File: src/rtl/program_counter_seq_if.sv
// Control and status bundle between instruction decode and the program-counter unit.
// Decode is the master and drives the controls; the PC unit is the slave and reports the address and stack status.
interface program_counter_seq_if #(
    parameter int WIDTH       = 8,
    parameter int STACK_DEPTH = 4,
    parameter int OFS_WIDTH   = 8
);
    localparam int SPW = $clog2(STACK_DEPTH) + 1;

    logic                 stall;
    logic                 branch_en;
    logic                 branch_cond;
    logic [OFS_WIDTH-1:0] branch_offset;
    logic                 jump_en;
    logic                 call_en;
    logic                 ret_en;
    logic [WIDTH-1:0]     jump_target;

    logic [WIDTH-1:0]     PC;
    logic [WIDTH-1:0]     pc_plus1;
    logic [SPW-1:0]       sp;
    logic                 stack_full;
    logic                 stack_empty;
    logic                 err_overflow;
    logic                 err_underflow;

    modport master (
        output stall, branch_en, branch_cond, branch_offset,
               jump_en, call_en, ret_en, jump_target,
        input  PC, pc_plus1, sp, stack_full, stack_empty,
               err_overflow, err_underflow
    );

    modport slave (
        input  stall, branch_en, branch_cond, branch_offset,
               jump_en, call_en, ret_en, jump_target,
        output PC, pc_plus1, sp, stack_full, stack_empty,
               err_overflow, err_underflow
    );
endinterface

File: src/rtl/program_counter_seq.sv
// Program counter with increment, PC-relative branch, absolute jump, and call/return through a small return-address stack.
// Next-PC priority: stall, return, call, jump, taken branch, increment.
module program_counter_seq #(
    parameter int               WIDTH        = 8,
    parameter logic [WIDTH-1:0] RESET_VECTOR = '0,
    parameter int               STACK_DEPTH  = 4,
    parameter int               OFS_WIDTH    = 8
) (
    input  logic                  clock_reg,
    input  logic                  reset,
    program_counter_seq_if.slave  pcIf
);
    localparam int SPW  = $clog2(STACK_DEPTH) + 1;
    localparam int PTRW = $clog2(STACK_DEPTH);

    logic [WIDTH-1:0] pc_q, pc_d;
    logic [SPW-1:0]   sp_q, sp_d;
    logic             errOverflow_q, errOverflow_d;
    logic             errUnderflow_q, errUnderflow_d;
    logic [WIDTH-1:0] stack_q [STACK_DEPTH];

    logic [WIDTH-1:0] pcPlus1;
    logic [WIDTH-1:0] offsetExt;
    logic [PTRW-1:0]  pushIdx;
    logic [PTRW-1:0]  popIdx;
    logic             pushEn;
    logic             stackFull;
    logic             stackEmpty;

    assign pcPlus1    = pc_q + WIDTH'(1);
    assign offsetExt  = WIDTH'($signed(pcIf.branch_offset));
    assign stackFull  = (sp_q == SPW'(STACK_DEPTH));
    assign stackEmpty = (sp_q == '0);
    assign pushIdx    = sp_q[PTRW-1:0];
    // When sp equals STACK_DEPTH the low bits are zero, so subtracting one still lands on the top entry.
    assign popIdx     = sp_q[PTRW-1:0] - PTRW'(1);

    always_comb begin
        pc_d           = pc_q;
        sp_d           = sp_q;
        errOverflow_d  = errOverflow_q;
        errUnderflow_d = errUnderflow_q;
        pushEn         = 1'b0;
        if (!pcIf.stall) begin
            if (pcIf.ret_en) begin
                if (!stackEmpty) begin
                    pc_d = stack_q[popIdx];
                    sp_d = sp_q - SPW'(1);
                end else begin
                    pc_d           = pcPlus1;
                    errUnderflow_d = 1'b1;
                end
            end else if (pcIf.call_en) begin
                pc_d = pcIf.jump_target;
                if (!stackFull) begin
                    pushEn = 1'b1;
                    sp_d   = sp_q + SPW'(1);
                end else begin
                    errOverflow_d = 1'b1;
                end
            end else if (pcIf.jump_en) begin
                pc_d = pcIf.jump_target;
            end else if (pcIf.branch_en && pcIf.branch_cond) begin
                pc_d = pc_q + offsetExt;
            end else begin
                pc_d = pcPlus1;
            end
        end
    end

    always_ff @(posedge clock_reg or posedge reset) begin
        if (reset) begin
            pc_q           <= RESET_VECTOR;
            sp_q           <= '0;
            errOverflow_q  <= 1'b0;
            errUnderflow_q <= 1'b0;
        end else begin
            pc_q           <= pc_d;
            sp_q           <= sp_d;
            errOverflow_q  <= errOverflow_d;
            errUnderflow_q <= errUnderflow_d;
        end
    end

    // Entry contents are don't-care after reset, so the stack storage carries no reset.
    always_ff @(posedge clock_reg) begin
        if (pushEn) begin
            stack_q[pushIdx] <= pcPlus1;
        end
    end

    assign pcIf.PC            = pc_q;
    assign pcIf.pc_plus1      = pcPlus1;
    assign pcIf.sp            = sp_q;
    assign pcIf.stack_full    = stackFull;
    assign pcIf.stack_empty   = stackEmpty;
    assign pcIf.err_overflow  = errOverflow_q;
    assign pcIf.err_underflow = errUnderflow_q;
endmodule

File: src/flat_wrapper.sv
// flat-port wrapper written by rule: the top's interface ports become plain ports
module program_counter_seq_flat 
#(
    parameter int               WIDTH        = 8,
    parameter logic [WIDTH-1:0] RESET_VECTOR = '0,
    parameter int               STACK_DEPTH  = 4,
    parameter int               OFS_WIDTH    = 8
)
  (clock_reg, reset, pcIf_stall, pcIf_branch_en, pcIf_branch_cond, pcIf_branch_offset, pcIf_jump_en, pcIf_call_en, pcIf_ret_en, pcIf_jump_target, pcIf_PC, pcIf_pc_plus1, pcIf_sp, pcIf_stack_full, pcIf_stack_empty, pcIf_err_overflow, pcIf_err_underflow);
  program_counter_seq_if #(.WIDTH(WIDTH), .STACK_DEPTH(STACK_DEPTH), .OFS_WIDTH(OFS_WIDTH)) pcIf_i ();
  input  logic clock_reg;
  input  logic reset;
  input wire logic [$bits(pcIf_i.stall)-1:0] pcIf_stall;
  input wire logic [$bits(pcIf_i.branch_en)-1:0] pcIf_branch_en;
  input wire logic [$bits(pcIf_i.branch_cond)-1:0] pcIf_branch_cond;
  input wire logic [$bits(pcIf_i.branch_offset)-1:0] pcIf_branch_offset;
  input wire logic [$bits(pcIf_i.jump_en)-1:0] pcIf_jump_en;
  input wire logic [$bits(pcIf_i.call_en)-1:0] pcIf_call_en;
  input wire logic [$bits(pcIf_i.ret_en)-1:0] pcIf_ret_en;
  input wire logic [$bits(pcIf_i.jump_target)-1:0] pcIf_jump_target;
  output wire logic [$bits(pcIf_i.PC)-1:0] pcIf_PC;
  output wire logic [$bits(pcIf_i.pc_plus1)-1:0] pcIf_pc_plus1;
  output wire logic [$bits(pcIf_i.sp)-1:0] pcIf_sp;
  output wire logic [$bits(pcIf_i.stack_full)-1:0] pcIf_stack_full;
  output wire logic [$bits(pcIf_i.stack_empty)-1:0] pcIf_stack_empty;
  output wire logic [$bits(pcIf_i.err_overflow)-1:0] pcIf_err_overflow;
  output wire logic [$bits(pcIf_i.err_underflow)-1:0] pcIf_err_underflow;
  assign pcIf_i.stall = pcIf_stall;
  assign pcIf_i.branch_en = pcIf_branch_en;
  assign pcIf_i.branch_cond = pcIf_branch_cond;
  assign pcIf_i.branch_offset = pcIf_branch_offset;
  assign pcIf_i.jump_en = pcIf_jump_en;
  assign pcIf_i.call_en = pcIf_call_en;
  assign pcIf_i.ret_en = pcIf_ret_en;
  assign pcIf_i.jump_target = pcIf_jump_target;
  assign pcIf_PC = pcIf_i.PC;
  assign pcIf_pc_plus1 = pcIf_i.pc_plus1;
  assign pcIf_sp = pcIf_i.sp;
  assign pcIf_stack_full = pcIf_i.stack_full;
  assign pcIf_stack_empty = pcIf_i.stack_empty;
  assign pcIf_err_overflow = pcIf_i.err_overflow;
  assign pcIf_err_underflow = pcIf_i.err_underflow;
  program_counter_seq #(.WIDTH(WIDTH), .RESET_VECTOR(RESET_VECTOR), .STACK_DEPTH(STACK_DEPTH), .OFS_WIDTH(OFS_WIDTH)) u_core (.clock_reg(clock_reg), .reset(reset), .pcIf(pcIf_i));
endmodule
File: config.mk
export PLATFORM = ihp-sg13g2
export DESIGN_NAME = program_counter_seq_flat
export DESIGN_NICKNAME = d
export VERILOG_FILES = /design/src/rtl/program_counter_seq_if.sv /design/src/rtl/program_counter_seq.sv /design/src/flat_wrapper.sv
export SDC_FILE = /design/constraint.sdc
export NUM_CORES = 1
export LEC_CHECK = 0
export ABC_AREA = 1
export ABC_CLOCK_PERIOD_IN_PS = 1600
export BUFFER_PORTS_ARGS = -buffer_cell sg13g2_buf_4
export CAP_MARGIN = 20
export CORE_ASPECT_RATIO = 0.8
export CORE_MARGIN = 22
export CORE_UTILIZATION = 58
export CTS_BUF_LIST = sg13g2_buf_4 sg13g2_buf_8
export DETAILED_ROUTE_END_ITERATION = 8
export PLACE_DENSITY_LB_ADDON = 0.1
export REMOVE_ABC_BUFFERS = 1
export SLEW_MARGIN = 40
export SYNTH_ARGS = -nofsm -noshare
export SYNTH_HDL_FRONTEND = slang
export SYNTH_SLANG_ARGS = --single-unit
export TNS_END_PERCENT = 1
File: constraint.sdc
create_clock -name clock_reg -period 1.6 [get_ports clock_reg]
set_clock_uncertainty 0.15 [all_clocks]
set_input_delay 0 -clock clock_reg [delete_from_list [all_inputs] [get_ports clock_reg]]
set_output_delay 0 -clock clock_reg [all_outputs]
set_load 0.05 [all_outputs]
==> impl_metrics.env <==
export IMPL_syn_inst=314
export IMPL_rows=20
export IMPL_final_layout_size_suffix_gt1_share_pct=19.23
export IMPL_dpl_cell_area_mm2=0.005625
export IMPL_synth_flop_cell="dfrbpq_1"
export IMPL_r2r_slack_ps=70
export IMPL_final_nets=465
export IMPL_grt_pass1_vias=2585
export IMPL_syn_avg_cell_area_um2=14.67
export IMPL_power_per_cell_area_mw_per_mm2=844.9
export IMPL_initialDrtViolationCount=141
export IMPL_tapCellCount=0
export IMPL_cts_sinks=45
export IMPL_synth_sequential_area_ratio_pct=47.88
export IMPL_rsz0062_at_grt="yes"
export IMPL_areaGrowthSynthToFinish_pct=32.43
export IMPL_dp_cells=408
export IMPL_synth_cells_most_frequent="47 x nand2_1, 45 x dfrbpq_1, 42 x a21oi_1"
export IMPL_r2r_start="u_core.pcIf.PC[1]$_DFFE_PP0N_"
export IMPL_grt_pass1_wl_um=15860
export IMPL_reg2regPathDepth=11
export IMPL_vias=2535
export IMPL_yosys_warnings=1
export IMPL_diodes=0
export IMPL_io_buffers=46
export IMPL_filler_cell_count=330
export IMPL_die_area_mm2=0.01777
export IMPL_drv_fanout=0
export IMPL_min_path_type="input pin to flop"
export IMPL_cts_tree="done"
export IMPL_cp_start_kind="flop"
export IMPL_slowest_stage="xnor2_1"
export IMPL_maxCapViolCount=0
export IMPL_finalSetupViolations=0
export IMPL_yosysUniqueCellTypes=29
export IMPL_wl_metal2_um=5182
export IMPL_cp_max_fo=5
export IMPL_cts_clk_slew_worst_paths_ps=50
export IMPL_routabilityCongestion=0.4955
export IMPL_post_place_ws_ps=76.31
export IMPL_grtUsageTotal_pct=7.985
export IMPL_finish_instance_area_mm2=0.006098
export IMPL_route_metal3_wl_um=4459
export IMPL_insertion_delay_ps=230
export IMPL_finalCriticalPeriod_ps=1534
export IMPL_synth_top_area_share_pct=47.88
export IMPL_path_cells="nand2_2 > nor2b_2 > inv_2 > nor2_2 > inv_2 > nor2_2 > nand3_1 > xnor2_1 > buf_4"
export IMPL_ir_worst_vdd_mv=8.391
export IMPL_hold_viol_final=0
export IMPL_die_w_um=143.6
export IMPL_max_freq_ghz=0.6520
export IMPL_synth_area_top_cells="dfrbpq_1 48%, a21oi_1 8.3%, nand2_1 7.4%"
export IMPL_leakage_nw=129.7
export IMPL_worstSetupEndpoint="pcIf_pc_plus1[7]"
export IMPL_slew_limit_headroom_pct=84.61
export IMPL_wl_metal4_um=403
export IMPL_critPathKind="flop to output pin"
export IMPL_htreeDepth=3
export IMPL_start_util_pct=61.30
export IMPL_startpoint="u_core.pcIf.PC[1]$_DFFE_PP0N_"
export IMPL_synth_seq_cells=45
export IMPL_end_kind="output pin"
export IMPL_wl_per_cell_um=22.80
export IMPL_drc=0
export IMPL_yosys_area_top_type="dfrbpq_1"
export IMPL_period_share_pct=95.85
export IMPL_core_area_mm2=0.007512
export IMPL_critPathMaxStageDelay_ps=240
export IMPL_grt_max_degree=9
export IMPL_cts_buffers=9
export IMPL_dieHeight_um=123.7
export IMPL_drtAntennaViolNets=0
export IMPL_syn_area_mm2=0.004605
export IMPL_regToRegEndpoint="u_core.pcIf.PC[2]$_DFFE_PP0N_"
export IMPL_slew_viol_final=0
export IMPL_via_per_inst=5.735
export IMPL_dp_hpwl_um=7800
export IMPL_first_pass_iters=6
export IMPL_drt_wl_total_um=10080
export IMPL_outcome="finished, final reports clean"
export IMPL_grt_remaining_overflow=0
export IMPL_crit_required_ps=1450
export IMPL_fin_ws_ps=66.32
export IMPL_io_pins=47
export IMPL_layout_cells_non_filler=442
export IMPL_root_buffer="buf_4"
export IMPL_antenna_found_initial=0
export IMPL_fin_total_pwr_w=0.005153
export IMPL_whs_ps=8.030
export IMPL_arrival_ps=1380
export IMPL_synth_most_common_cell="nand2_1"
export IMPL_clockBufferDepth=2
export IMPL_max_slew_worst_pin_slew_ps=385.9
worst min path at each step:
stage	from	to	slack (ps)	cells past startpoint
finish	pcIf_call_en	u_core.pcIf.sp[0]$_DFFE_PP0P_	8	4
global route	pcIf_call_en	u_core.pcIf.sp[0]$_DFFE_PP0P_	40	4
CTS	pcIf_call_en	u_core.pcIf.sp[0]$_DFFE_PP0P_	2	4
detailed placement	pcIf_jump_target[3]	u_core.pcIf.PC[3]$_DFFE_PP0N_	80	3
global placement	pcIf_jump_target[3]	u_core.pcIf.PC[3]$_DFFE_PP0N_	80	3
floorplan	pcIf_stall	u_core.pcIf.PC[0]$_DFFE_PP0N_	-70	1
layout by cell type (no fill, tap or decap), types with 2 or more instances in the layout:
cell type      count
buf_4             55
nand2_1           43
dfrbpq_1          43
a21oi_1           42
nor2_1            40
inv_1             32
tiehi             32
buf_1             26
a22oi_1           18
o21ai_1           18
dlygate4sd3_1     16
nand2_2           13
nand3_1            9
xnor2_1            9
inv_2              5
xor2_1             5
nor2b_1            4
a221oi_1           4
nand2b_1           4
mux2_1             4
nor2_2             3
nor3_1             3
a21oi_2            2
a21o_1             2
buf_8              2
dfrbpq_2           2
area by class of cell:
type	count	area, um^2	area share (%)
Clock buffer	9	130.6	2.142
Multi-Input combinational cell	227	2132	34.96
Timing Repair Buffer	91	1174	19.25
Inverter	35	205.0	3.362
Clock inverter	3	16.33	0.2678
Sequential cell	45	2208	36.21
Tie cell	32	232.2	3.808
state kept, by name, summed over array words and instances, names as in the netlist:
name / flops
u_core.pcIf.err_overflow: 1
u_core.pcIf.sp: 3
u_core.stack_q: 32
u_core.pcIf.err_underflow: 1
u_core.pcIf.PC: 8
metal layers:
layer	track usage (%)	vias up	share of wire (%)
Metal5	0	-	0.32
Metal4	0	10	4.0
Metal3	13.21	90	44
Metal2	19.32	1127	51
Metal1	-	1308	-
critical path, delay by kind of cell (launching register included):
kind,cells,cell delay [ps]
xor gates and xnor gates,1,240
buffers and inverters,3,280
DFF,1,230
and+or+nand+nor,5,400
timing repair:
item / 4_1_cts / 5_1_grt
hold buffers: 16 / 0
hold endpoints to repair: 15 / 0
setup buffers: 0 / 6
gates resized for setup: 0 / 8
endpoints found under the setup margin: 0 / 5
power breakdown:
part           switching [W]  total, W  internal, W
clock               0.000255  0.000468     0.000213
combinational        0.00134   0.00217     0.000835
sequential          0.000252   0.00251      0.00226
total                0.00185   0.00515      0.00331
logic make-up after synthesis:
| kind of cell | count (synthesis) | share of synthesized area, % |
|---|---|---|
| and+or+nand+nor | 123 | 21.48 |
| AOI/OAI and AO/OA | 86 | 18.51 |
| DFF | 45 | 47.88 |
| buffers and inverters | 41 | 5.990 |
| xor gates and xnor gates | 14 | 4.414 |
| muxes | 4 | 1.576 |
| other | 1 | 0.1576 |
per-stage QoR:
| stage | setup TNS, ps | util (%) |
|---|---|---|
| 6_report | 0 | 81.18 |
| 5_1_grt | -50.27 | 81.18 |
| 4_1_cts | 0 | 80.31 |
| 3_5_place_dp | 0 | 74.88 |
| 3_3_place_gp | 0 | 74.88 |
| 2_1_floorplan | -2147 | - |
Note: power is estimated with default switching activity, not from simulation.
